### config.mk
export PLATFORM = ihp-sg13g2
export DESIGN_NAME = toaster_seq
export DESIGN_NICKNAME = d
export VERILOG_FILES = /design/src/rtl/toaster_pkg.sv /design/src/rtl/toaster_timer.sv /design/src/rtl/toaster_seq.sv
export SDC_FILE = /design/constraint.sdc
export NUM_CORES = 1
export LEC_CHECK = 0
export BUFFER_PORTS_ARGS = -buffer_cell sg13g2_buf_2
export CAP_MARGIN = 30
export CORE_AREA = 18 18 81 84
export DETAILED_ROUTE_END_ITERATION = 8
export DIE_AREA = 0 0 99 102
export GPL_ROUTABILITY_DRIVEN = 0
export PLACE_DENSITY_LB_ADDON = 0.2
export SLEW_MARGIN = 20
export SYNTH_ARGS = -nofsm -noshare
export SYNTH_HDL_FRONTEND = slang
export SYNTH_SLANG_ARGS = --single-unit
### constraint.sdc
create_clock -name clk -period 3.7 [get_ports clk]
set_clock_uncertainty 0.1 [all_clocks]
set_input_delay 0.185 -clock clk [delete_from_list [all_inputs] [get_ports clk]]
set_output_delay 0.185 -clock clk [all_outputs]
set_load 0.05 [all_outputs]
### src/rtl/toaster_pkg.sv
// Shared types and default cycle constants for the toaster sequencer.
package toaster_pkg;

  typedef enum logic [1:0] {
    IDLE      = 2'b00,
    WARMUP    = 2'b01,
    TOAST     = 2'b10,
    COOL_DOWN = 2'b11
  } state_t;

  typedef logic [1:0] level_t;

  localparam int DEF_CNT_W          = 16;
  localparam int DEF_WARMUP_CYC     = 8;
  localparam int DEF_TOAST_BASE_CYC = 16;
  localparam int DEF_TOAST_STEP_CYC = 8;
  localparam int DEF_COOL_CYC       = 12;

endpackage

### src/rtl/toaster_timer.sv
// Loadable down-counter; holds at zero and flags it so phases end on the cycle the count reaches 0.
module toaster_timer #(
  parameter int CNT_W = 16
) (
  input  logic             clk,
  input  logic             rst,
  input  logic             load_i,
  input  logic [CNT_W-1:0] load_val_i,
  output logic             zero_o
);

  logic [CNT_W-1:0] cnt_q;

  // NOTE: sequential state uses non-blocking assignments so every flop samples pre-edge values.
  always_ff @(posedge clk or posedge rst) begin
    if (rst) begin
      cnt_q <= '0;
    end else if (load_i) begin
      cnt_q <= load_val_i;
    end else if (cnt_q != '0) begin
      cnt_q <= cnt_q - CNT_W'(1);
    end
  end

  assign zero_o = (cnt_q == '0);

endmodule

### src/rtl/toaster_seq.sv
// Toaster heating-cycle sequencer: IDLE -> WARMUP -> TOAST -> COOL_DOWN -> IDLE.
// Define TOASTER_SEQ_OVERTEMP_EN to enable the sticky overtemperature abort/lockout.
module toaster_seq
  import toaster_pkg::*;
#(
  parameter int CNT_W          = DEF_CNT_W,
  parameter int WARMUP_CYC     = DEF_WARMUP_CYC,
  parameter int TOAST_BASE_CYC = DEF_TOAST_BASE_CYC,
  parameter int TOAST_STEP_CYC = DEF_TOAST_STEP_CYC,
  parameter int COOL_CYC       = DEF_COOL_CYC
) (
  input  logic       clk,
  input  logic       rst,
  input  logic       start_i,
  input  logic [1:0] level_i,
  input  logic       cancel_i,
  input  logic       overtemp_i,
  output logic       heater_o,
  output logic       busy_o,
  output logic [1:0] state_o,
  output logic       done_o,
  output logic       fault_o
);

  localparam logic [CNT_W-1:0] WARM_LOAD = CNT_W'(WARMUP_CYC - 1);
  localparam logic [CNT_W-1:0] COOL_LOAD = CNT_W'(COOL_CYC - 1);

  state_t           state_q, state_d;
  level_t           level_q, level_d;
  logic             heater_q, heater_d;
  logic             busy_q, busy_d;
  logic             done_q, done_d;
  logic             fault_q, fault_d;
  logic             tmr_load, tmr_zero;
  logic [CNT_W-1:0] tmr_val, toast_load;
  logic             abort, start_ok;

`ifdef TOASTER_SEQ_OVERTEMP_EN
  assign abort    = cancel_i | overtemp_i;
  assign start_ok = start_i & ~fault_q;
`else
  logic unused_overtemp;
  assign unused_overtemp = overtemp_i;
  assign abort           = cancel_i;
  assign start_ok        = start_i;
`endif

  assign toast_load = CNT_W'(TOAST_BASE_CYC) + CNT_W'(level_q) * CNT_W'(TOAST_STEP_CYC)
                    - CNT_W'(1);

  toaster_timer #(.CNT_W(CNT_W)) u_timer (
    .clk        (clk),
    .rst        (rst),
    .load_i     (tmr_load),
    .load_val_i (tmr_val),
    .zero_o     (tmr_zero)
  );

  always_ff @(posedge clk or posedge rst) begin
    if (rst) begin
      state_q  <= IDLE;
      level_q  <= '0;
      heater_q <= 1'b0;
      busy_q   <= 1'b0;
      done_q   <= 1'b0;
      fault_q  <= 1'b0;
    end else begin
      state_q  <= state_d;
      level_q  <= level_d;
      heater_q <= heater_d;
      busy_q   <= busy_d;
      done_q   <= done_d;
      fault_q  <= fault_d;
    end
  end

  // NOTE: every signal gets a default before the case so no path leaves it unassigned (no latches).
  always_comb begin
    state_d  = state_q;
    level_d  = level_q;
    tmr_load = 1'b0;
    tmr_val  = '0;
    unique case (state_q)
      IDLE: if (start_ok) begin
        state_d  = WARMUP;
        level_d  = level_i;
        tmr_load = 1'b1;
        tmr_val  = WARM_LOAD;
      end
      WARMUP: if (abort) begin
        state_d  = COOL_DOWN;
        tmr_load = 1'b1;
        tmr_val  = COOL_LOAD;
      end else if (tmr_zero) begin
        state_d  = TOAST;
        tmr_load = 1'b1;
        tmr_val  = toast_load;
      end
      TOAST: if (abort || tmr_zero) begin
        state_d  = COOL_DOWN;
        tmr_load = 1'b1;
        tmr_val  = COOL_LOAD;
      end
      COOL_DOWN: if (tmr_zero) state_d = IDLE;
    endcase
  end

  // Outputs are decoded from the next state so the registered copies line up with state_q.
  always_comb begin
    heater_d = (state_d == WARMUP) || (state_d == TOAST);
    busy_d   = (state_d != IDLE);
    done_d   = (state_q == COOL_DOWN) && tmr_zero;
`ifdef TOASTER_SEQ_OVERTEMP_EN
    fault_d  = fault_q | (overtemp_i && ((state_q == WARMUP) || (state_q == TOAST)));
`else
    fault_d  = 1'b0;
`endif
  end

  assign state_o  = state_q;
  assign heater_o = heater_q;
  assign busy_o   = busy_q;
  assign done_o   = done_q;
  assign fault_o  = fault_q;

endmodule

==> results by group, run 1 <==
Status
  • Status: completed

Route
  • Metal2 WL: 2090 µm
  • Drt drc: 0
  • Metal4 WL: a little under 80 µm
  • Metal3 WL: 1400 µm
  • Total wire length: 3570 µm
  • Drt via density: between 6 and 7
  • Post-DRT Antenna Nets: 0
  • DR WL/cell: 24.0 µm
  • TritonRoute pass-1 iters: 4
  • Initial DRC count: 89
  • Vias: 1008

Clocking
  • Num Clock Sinks: 23
  • TritonCTS clock tree: done
  • Post-CTS Resized: 0
  • CTS Hold Buffers Added: 0
  • Postcts setup bufs: 0
  • Reg clk slew, reported paths: 70 ps
  • Clock buffer depth: 2
  • Root Buffer: buf_2
  • CTS H-tree lvls: 2
  • Clock latency on the worst-skew pair: 200 ps
  • TritonCTS Buffers: 5

Worst setup path
  • Startpoint type of the worst setup path: register
  • R2r startpoint: u_timer.cnt_q[0]
  • Crit Path Max Fanout: 8
  • Crit path kind: register to register
  • Crit path required time: 3690 ps
  • Flop2flop setup slack: 1930 ps
  • CP arrival: 1750 ps
  • Crit end category: register
  • Crit path from: u_timer.cnt_q[0]

Synthesis
  • Top-area cell type share of the netlist area: 0.507
  • Top-count cell post-synth: dfrbpq_1
  • Avg Synthesized Cell Area: 16.8 µm²
  • Leading area contributor after synthesis: dfrbpq_1
  • Cell count after synthesis: 132
  • Seq/Total Area, Yosys: 0.507
  • Prevailing post-synth register cell: dfrbpq_1
  • Synthesized flop and latch total: 23
  • Area contributors post-synth: dfrbpq_1, o21ai_1, a21oi_1, inv_1, mux2_1
  • Netlist Area Pre-Place: approximately 2200 µm²
  • Yosys Warn Count: 1
  • Post-synthesis cell type count: 27
  • Top cells by instance count after synthesis: dfrbpq_1, inv_1, o21ai_1
  • Mapped Nets: 139

Power and ir drop
  • Clk pwr share: 0.133
  • Static Leak: 0.111 µW
  • Combinational share of power: 0.141
  • Final Power: about 590 µW
  • Seq pwr share: 0.727
  • IR Drop Worst-Case VDD: 2170 µV
  • PwrDens: 248 nW/µm²
  • P_int: 459 µW
  • Sw Ratio: 0.218
  • Sw power: ~130 µW

Cells and area
  • Share of cells above drive strength 1: 0.114
  • Layout Nets: 157
  • Reg area: ~1100 µm²
  • Area Growth Syn to Fin: 6.54%
  • Final cell count without fillers: 149
  • # fillers: approximately 230
  • Area of the multi-input gates: 978 µm²
  • N_diodes: 0

Floorplanning
  • Core Footprint: 4010 µm²
  • Die W: 99 µm
  • I/O Pins: 13
  • Die Ht: 102 µm
  • Starting Density: 0.554
  • Well Taps: 0
  • Die Area: 10100 µm²
  • Rows: 17

Placement
  • Dpl hpwl: 2750 µm
  • Placed Cells: 143
  • Input/output buffers: 10

GRT
  • Grt ovf: 0
  • Gr usage total: 0.0526
  • First-pass GRT wire length: 5880 µm
  • Largest net degree at the start of global routing: 9
  • Initial antenna violation count: 0
  • Vias in the first global route: 984

STA
  • Setup TNS: 0 ps
  • Max Slew Vio Count: 0
  • Final setup viols: 0
  • RSZ-0062 raised after global routing: no
  • Slew headroom: 0.772
  • Worst Hold Margin: 71.7 ps
  • Post-route clock period utilization: 0.477
  • Worst-margin pin slew: 571 ps
  • Fmax: 566 MHz
  • Period minus WS final: 1770 ps
  • Max-fanout violation count: 0
  • Final hold violations: 0

Hold path
  • Hold path startpoint: level_i[1]
  • Worst Hold Class: input pin to register

Run
  • Max Cap Viol: 0
## kinds of logic (layout without fill, tap and decap cells)
family	after synthesis	count (layout)	share of synthesized area
AOI/OAI and AO/OA	35	35	0.160
xor gates and xnor gates	4	4	0.0261
buffers and inverters	18	35	0.0490
DFF	23	23	0.507
muxes	4	4	0.0327
other	1	1	0.00327
and+or+nand+nor	47	47	0.221
## metal layers
layer / track usage / vias up / share of wire
Metal1: - / 523 / -
Metal2: 0.149 / 469 / 0.59
Metal3: 0.0699 / 16 / 0.39
Metal5: 0 / - / 0
Metal4: 0 / 0 / 0.022
## critical path, stage by stage (launching register included)
cell and delay [ps]:
dfrbpq_1 250, nor4_2 300, nand4_1 390, o21ai_1 440, or2_1 170
## final cells by class
class | count | area share
Timing Repair Buffer | 15 | 0.0537
Inverter | 14 | 0.0322
Tie cell | 1 | 0.00307
Sequential cell | 23 | 0.476
Clock buffer | 5 | 0.0192
Multi-Input combinational cell | 90 | 0.413
Clock inverter | 1 | 0.00230
## registers in the layout (all words and copies together) (netlist names)
name,count
level_q,2
busy_o,1
u_timer.cnt_q,16
state_o,2
heater_o,1
done_o,1
## final timing paths
| kind | end | cells after the start |
|---|---|---|
| max | u_timer.cnt_q[0] | 4 |
| min | level_q[1] | 2 |
| max reg2reg | u_timer.cnt_q[0] | 4 |
| min reg2reg | u_timer.cnt_q[15] | 2 |
| max in group asynchronous | u_timer.cnt_q[6] | 4 |
| min in group asynchronous | done_o | 2 |
## power by group through the flow
stage / registers, µW / logic, µW / clock network, µW
after global placement: 430 / 76.4 / 0
final: 427 / 82.5 / 77.8
after detailed placement: 432 / 81.2 / 0
after CTS: 426 / 81.9 / 80.0
after global routing: 431 / 93.0 / 90.9
after floorplan: 422 / 66.3 / 0
## metrics by stage
step           instance area, µm²  worst slack (ps)   util
2_1_floorplan                2220              2330      -
3_3_place_gp                 2320              2030  0.577
3_5_place_dp                 2320              1990  0.577
4_1_cts                      2370              1960  0.590
5_1_grt                      2370              1780  0.590
6_report                     2370              1930  0.590
## cell usage in the layout (no fill, tap or decap), drive strengths merged
cell type / instances
and3: 1
or2: 2
nand4: 4
nor4: 5
a22oi: 2
a21oi: 11
buf: 20
xor2: 3
nand3b: 3
nor2: 7
nor3: 3
mux2: 4
a221oi: 3
or4: 2
nand2b: 4
nand2: 5
tielo: 1
a21o: 5
o21ai: 14
nand3: 5
inv: 15
xnor2: 1
and4: 1
or3: 5
dfrbpq: 23
No activity file was read; power rests on OpenSTA's default activity.
==> run 2, diff against run 1 <==
--- a/config.mk
+++ b/config.mk
@@ -5,6 +5,7 @@
 export SDC_FILE = /design/constraint.sdc
 export NUM_CORES = 1
 export LEC_CHECK = 0
+export ABC_AREA = 1
 export BUFFER_PORTS_ARGS = -buffer_cell sg13g2_buf_2
 export CAP_MARGIN = 30
 export CORE_AREA = 18 18 81 84
==> constraint.sdc (replaced) <==
create_clock -name clk -period 1.7 [get_ports clk]
set_clock_uncertainty 0.1 [all_clocks]
set_input_delay 0.085 -clock clk [delete_from_list [all_inputs] [get_ports clk]]
set_output_delay 0.085 -clock clk [all_outputs]
set_load 0.05 [all_outputs]
==> run 2 against run 1 <==
Against the previous run: power rose to 3.2 times the previous value; via count down 12%; clock power up 120%; non-clock buffer count up 6; register-to-register slack worse by 1800 ps; sequential cell count unchanged; sequential power rose to 2.5 times the previous value; setup slack worse by 1800 ps; cell count up 4.0%; die area unchanged; sequential share of layout area up 0.78 points; largest cell class unchanged; first-iteration DRC count down 47%.
==> results by group, run 2 <==
Route
  • Drt via density: between 5 and 6
  • DR WL/cell: 19.0 µm
  • Metal4 WL: 60 µm
  • Metal3 WL: approximately 1200 µm
  • Drt drc: 0
  • Highest routing layer actually used: Metal4
  • Post-DRT Antenna Nets: 0
  • Vias: 888
  • TritonRoute pass-1 iters: 4
  • Initial DRC count: 47
  • Total wire length: 2940 µm
  • Metal2 WL: 1640 µm

Clocking
  • Clock latency on the worst-skew pair: 200 ps
  • Reg clk slew, reported paths: 70 ps
  • TritonCTS Buffers: 5
  • CTS H-tree lvls: 2
  • TritonCTS clock tree: done
  • Root Buffer: buf_2
  • Clock buffer depth: 2
  • Num Clock Sinks: 23

GRT
  • Gr usage total: 0.0466
  • Largest net degree at the start of global routing: 9
  • Vias in the first global route: 936
  • Grt ovf: 0
  • Initial antenna violation count: 0
  • First-pass GRT wire length: 5000 µm

STA
  • Post-route clock period utilization: 0.896
  • Worst-margin pin slew: around 230 ps
  • Slew headroom: 0.906
  • Max Slew Vio Count: 0
  • Max-fanout violation count: 0
  • Fmax: 656 MHz
  • Period minus WS final: 1520 ps
  • RSZ-0062 raised after global routing: no
  • Setup TNS: 0 ps
  • Final hold violations: 0
  • Final setup viols: 0

Worst setup path
  • Crit path kind: register to register
  • CP arrival: 1510 ps
  • Startpoint type of the worst setup path: register
  • Critical Path, Cell by Cell: nor2_2 > nand4_1 > nor3_2 > nand4_1 > buf_2 > nand2_2 > nand2_2 > nand2_2 > buf_2 > nor3_1
  • Crit Path Max Fanout: 8
  • Flop2flop setup slack: 180 ps
  • Crit path from: u_timer.cnt_q[0]
  • Most frequent CP cell: nand2_2
  • Slowest stage cell, crit path: dfrbpq_1
  • Worst-case reg-to-reg path depth: 10
  • FF-to-FF End: u_timer.cnt_q[9]
  • R2r startpoint: u_timer.cnt_q[0]
  • CP max stage delay: around 210 ps
  • Crit end category: register
  • Crit path required time: 1690 ps

Synthesis
  • Netlist Area Pre-Place: 2100 µm²
  • Leading area contributor after synthesis: dfrbpq_1
  • Cell count after synthesis: 130
  • Area contributors post-synth: dfrbpq_1, nand2_1, a21oi_1, nor2_1, xnor2_1
  • Seq/Total Area, Yosys: 0.538
  • Top cells by instance count after synthesis: dfrbpq_1, nand2_1, inv_1
  • Top-area cell type share of the netlist area: 0.538
  • Avg Synthesized Cell Area: 16.1 µm²
  • Post-synthesis cell type count: 24
  • Top-count cell post-synth: dfrbpq_1
  • Synthesized flop and latch total: 23
  • Prevailing post-synth register cell: dfrbpq_1
  • Yosys Warn Count: 1
  • Mapped Nets: 137

Status
  • Status: completed

Cells and area
  • Area Growth Syn to Fin: 11.1%
  • Final Core Density: 0.581
  • # fillers: 242
  • Area of the multi-input gates: 844 µm²
  • Largest register FFs: 16
  • Layout Nets: ~160
  • Share of cells above drive strength 1: 0.187
  • Commonest non-fill, non-tap cell in the layout: dfrbpq_1
  • N_diodes: 0
  • Largest reg by FF count: u_timer.cnt_q
  • Most frequent cells in the layout: dfrbpq_1, buf_2, nand2_1, inv_1
  • Design area: 2330 µm²
  • Reg area: 1130 µm²

Placement
  • Placed instance area: ~2200 µm²
  • Dpl hpwl: between 2000 and 2500 µm
  • Input/output buffers: 10

Floorplanning
  • Starting Density: 0.523
  • Die Ht: 102 µm
  • Core Footprint: 4010 µm²
  • Die Area: ~10000 µm²
  • Well Taps: 0
  • Die W: between 90 and 100 µm
  • Rows: 17
  • I/O Pins: 13

Power and ir drop
  • P_int: 1320 µW
  • Sw Ratio: 0.301
  • PwrDens: 809 nW/µm²
  • IR Drop Worst-Case VDD: roughly 3700 µV
  • Clk pwr share: 0.089
  • Sw power: 567 µW
  • Static Leak: 0.111 µW
  • Seq pwr share: 0.573
  • Combinational share of power: 0.338

Run
  • Max Cap Viol: 0

Hold path
  • Worst Hold Class: input pin to register
  • Depth of the worst hold-timing path: 4
  • Hold worst-path end: u_timer.cnt_q[4]
  • Hold path startpoint: cancel_i
run 2: cell types whose count changed in the layout (fill, tap and decap cells not counted), moves of 4 or more:
cell and delta:
a21o_1 -5, o21ai_1 -11, or3_1 -5, nand2_1 +11, nand2_2 +4, xnor2_1 +5
nor2_1 +5
run 2: critical path: cells and delay by family (launching register included):
family,cells,cell delay [ps]
buffers and inverters,2,260
AND/OR/NAND/NOR,8,830
flip-flops,1,210
run 2: area by class of cell:
cell class,instances,share of cell area
inverter,17,0.0413
clock inverter,1,0.00234
sequential,23,0.484
multi-input combinational,87,0.362
timing repair buffer,21,0.0873
clock buffer,5,0.0195
tie,1,0.00312
run 2: per-layer routing:
| layer | vias to the layer above | GRT usage |
|---|---|---|
| Metal5 | - | 0 |
| Metal4 | 0 | 0 |
| Metal3 | 20 | 0.0766 |
| Metal2 | 381 | 0.113 |
| Metal1 | 487 | - |
run 2: worst max path at each step:
| stage | slack [ps] | cells past startpoint | endpoint |
|---|---|---|---|
| final | 180 | 10 | u_timer.cnt_q[9] |
| after global routing | 30 | 10 | u_timer.cnt_q[11] |
| after CTS | 130 | 10 | u_timer.cnt_q[9] |
| after detailed placement | 150 | 10 | u_timer.cnt_q[9] |
| after global placement | 170 | 10 | u_timer.cnt_q[11] |
| after floorplan | 260 | 8 | heater_o |
run 2: timing repair:
| item | CTS | global route |
|---|---|---|
| hold endpoints to repair | 2 | 1 |
| setup endpoints to repair | 0 | 8 |
| resized for setup | 0 | 1 |
| setup buffers | 0 | 1 |
| hold buffers | 2 | 1 |
run 2: stage by stage:
stage / total power [µW] / worst slack, ps / hold slack [ps] / std cells
after floorplan: 1580 / 265 / 116 / 130
after global placement: 1710 / 169 / 171 / 145
after detailed placement: 1720 / 153 / 181 / 145
after CTS: 1890 / 126 / 12.9 / 153
after global routing: 2010 / 27.3 / 17.6 / 155
final: 1880 / 176 / 22.5 / 155
run 2: power groups by stage:
stage / registers, µW / clock network [µW] / logic [µW]
after floorplan: 1150 / 0 / 426
after global placement: 1090 / 0 / 621
after detailed placement: 1090 / 0 / 629
after CTS: 1080 / 177 / 637
after global routing: 1090 / 196 / 717
final: 1080 / 169 / 637
run 2: kinds of logic (layout without fill, tap and decap cells):
group	count (synthesis)	count (layout)	synth area share
xor gates and xnor gates	9	9	0.0623
muxes	2	2	0.0173
buffers and inverters	19	44	0.0563
DFF	23	23	0.538
other	1	1	0.00346
AOI/OAI and AO/OA	16	16	0.0719
and+or+nand+nor	60	60	0.251
==> run 3, diff against run 2 <==
==> constraint.sdc (replaced) <==
create_clock -name clk -period 1.7 [get_ports clk]
set_clock_uncertainty 0.1 [all_clocks]
set_input_delay 0 -clock clk [delete_from_list [all_inputs] [get_ports clk]]
set_output_delay 0 -clock clk [all_outputs]
set_load 0.05 [all_outputs]
==> run 3 against run 2 <==
Against the previous run: die area unchanged; fmax decreased by 0.39%; core utilization rose by 1.0 points; global-route usage is 0.11 points higher; largest power group unchanged.
==> results by group, run 3 (synthesized netlist as in run 2, its figures left out) <==
GRT
  • Largest net degree at the start of global routing: 9
  • Grt ovf: 0
  • First-pass GRT wire length: 5190 µm
  • Initial antenna violation count: 0
  • Vias in the first global route: 915
  • Gr usage total: 0.0478

Worst setup path
  • Crit Path Max Fanout: 8
  • Crit path kind: register to register
  • Startpoint type of the worst setup path: register
  • Crit end category: register
  • Slowest stage cell, crit path: dfrbpq_1
  • CP top delay family: simple AND/OR/NAND/NOR gates
  • Critical Path, Cell by Cell: nor2_2 > nand4_1 > nor3_2 > nand4_1 > buf_2 > nand2_2 > nand2_2 > nand2_2 > buf_2 > nor3_1
  • CP arrival: 1510 ps
  • Most frequent CP cell: nand2_2
  • Crit path required time: 1680 ps
  • Worst path bufs/invs: 2
  • CP max stage delay: 220 ps

Clocking
  • Reg clk slew, reported paths: 70 ps
  • TritonCTS Buffers: 5
  • TritonCTS clock tree: done
  • Root Buffer: buf_2
  • CTS H-tree lvls: 2
  • Clock buffer depth: 2
  • Num Clock Sinks: 23
  • Clock latency on the worst-skew pair: 200 ps

Route
  • Initial DRC count: 31
  • Vias: 888
  • Drt via density: 5.62
  • Drt drc: 0
  • Post-DRT Antenna Nets: 0
  • Total wire length: between 3000 and 4000 µm
  • DR WL/cell: a little under 20 µm
  • TritonRoute pass-1 iters: 4

STA
  • Max Slew Vio Count: 0
  • Max-fanout violation count: 0
  • Setup TNS: 0 ps
  • Final hold violations: 0
  • Period minus WS final: ~1500 ps
  • Fmax: 654 MHz
  • Post-route clock period utilization: 0.900
  • Slew headroom: 0.907
  • Worst-margin pin slew: 233 ps
  • RSZ-0062 raised after global routing: no
  • Final setup viols: 0

Floorplanning
  • Rows: 17
  • Die W: 99 µm
  • I/O Pins: 13
  • Well Taps: 0
  • Die Area: 10100 µm²
  • Core Footprint: 4010 µm²
  • Die Ht: roughly 100 µm
  • Starting Density: 0.523

Status
  • Status: completed

Cells and area
  • Most frequent cells in the layout: dfrbpq_1, buf_2, nand2_1, inv_1
  • Largest reg by FF count: u_timer.cnt_q
  • N_diodes: 0
  • Share of cells above drive strength 1: 0.184
  • Layout Nets: 166
  • Commonest non-fill, non-tap cell in the layout: dfrbpq_1
  • Design area: between 2000 and 2500 µm²
  • Area Growth Syn to Fin: 13.0%
  • Largest register FFs: 16

Power and ir drop
  • IR Drop Worst-Case VDD: 15600 µV
  • Clk pwr share: 0.090
  • P_int: approximately 1300 µW
  • Sw Ratio: 0.302
  • Static Leak: 0.113 µW
  • Sw power: 582 µW
  • Seq pwr share: 0.560
  • Combinational share of power: 0.350
  • PwrDens: 814 nW/µm²

Run
  • Max Cap Viol: 0

Hold path
  • Worst Hold Class: input pin to register

Placement
  • Input/output buffers: 10
  • Placed instance area: 2220 µm²
  • Dpl hpwl: about 2300 µm
==> run 3: changes by cell type in the layout (fill, tap and decap cells not counted) <==
cell,change
buf_1,+1
dlygate4sd3_1,+2
==> run 3: final cells by class <==
type | count | area, µm²
clock buffer | 5 | 45.4
clock inverter | 1 | 5.44
fill | 222 | 1640
inverter | 17 | 96.2
multi-input combinational | 87 | 844
sequential | 23 | 1130
tie | 1 | 7.26
timing repair buffer | 24 | 243
==> run 3: metrics by stage <==
stage               hold slack (ps)  utilization  setup slack (ps)  power [µW]  std cells
floorplan                      31.3            -               265        1580        130
global placement               95.9        0.553               173        1710        145
detailed placement             95.9        0.553               164        1730        145
CTS                            75.4        0.586               119        1930        156
global route                    105        0.590              4.16        2050        158
finish                         79.0        0.590               170        1930        158
==> run 3: metal layers <==
| metal | GRT usage | up-vias | routed length (µm) |
|---|---|---|---|
| Metal1 | - | 489 | - |
| Metal2 | 0.124 | 387 | 1700 |
| Metal3 | 0.0725 | 12 | 1270 |
| Metal4 | 0 | 0 | 68 |
| Metal5 | 0 | - | 0 |
==> run 3: worst paths after layout <==
| path | from | cells after the start | slack, ps | endpoint |
|---|---|---|---|---|
| max | u_timer.cnt_q[1] | 10 | 170 | u_timer.cnt_q[11] |
| max in group asynchronous | rst | 4 | 1080 | u_timer.cnt_q[2] |
| min | start_i | 5 | 80 | u_timer.cnt_q[2] |
| max reg2reg | u_timer.cnt_q[1] | 10 | 170 | u_timer.cnt_q[11] |
| min in group asynchronous | rst | 3 | 120 | busy_o |
| min reg2reg | u_timer.cnt_q[15] | 2 | 200 | u_timer.cnt_q[15] |
==> run 3: repair_timing <==
action | in CTS | in global routing
setup endpoints to repair | 0 | 10
setup buffers | 0 | 2
hold buffers | 5 | 0
gates resized for setup | 0 | 1
hold endpoints to repair | 7 | 0
==> run 3: power groups by stage <==
stage / clock, µW / combinational (µW) / sequential [µW]
6_report: 174 / 675 / 1080
2_1_floorplan: 0 / 426 / 1150
4_1_cts: 176 / 677 / 1080
3_3_place_gp: 0 / 619 / 1090
3_5_place_dp: 0 / 638 / 1090
5_1_grt: 199 / 758 / 1090
==> run 3: worst register-to-register path, stage by stage, from the launching register on <==
cell,delay [ps]
dfrbpq_1,220
nor2_2,70
nand4_1,150
nor3_2,170
nand4_1,130
buf_2,140
nand2_2,60
nand2_2,120
nand2_2,90
buf_2,130
nor3_1,50
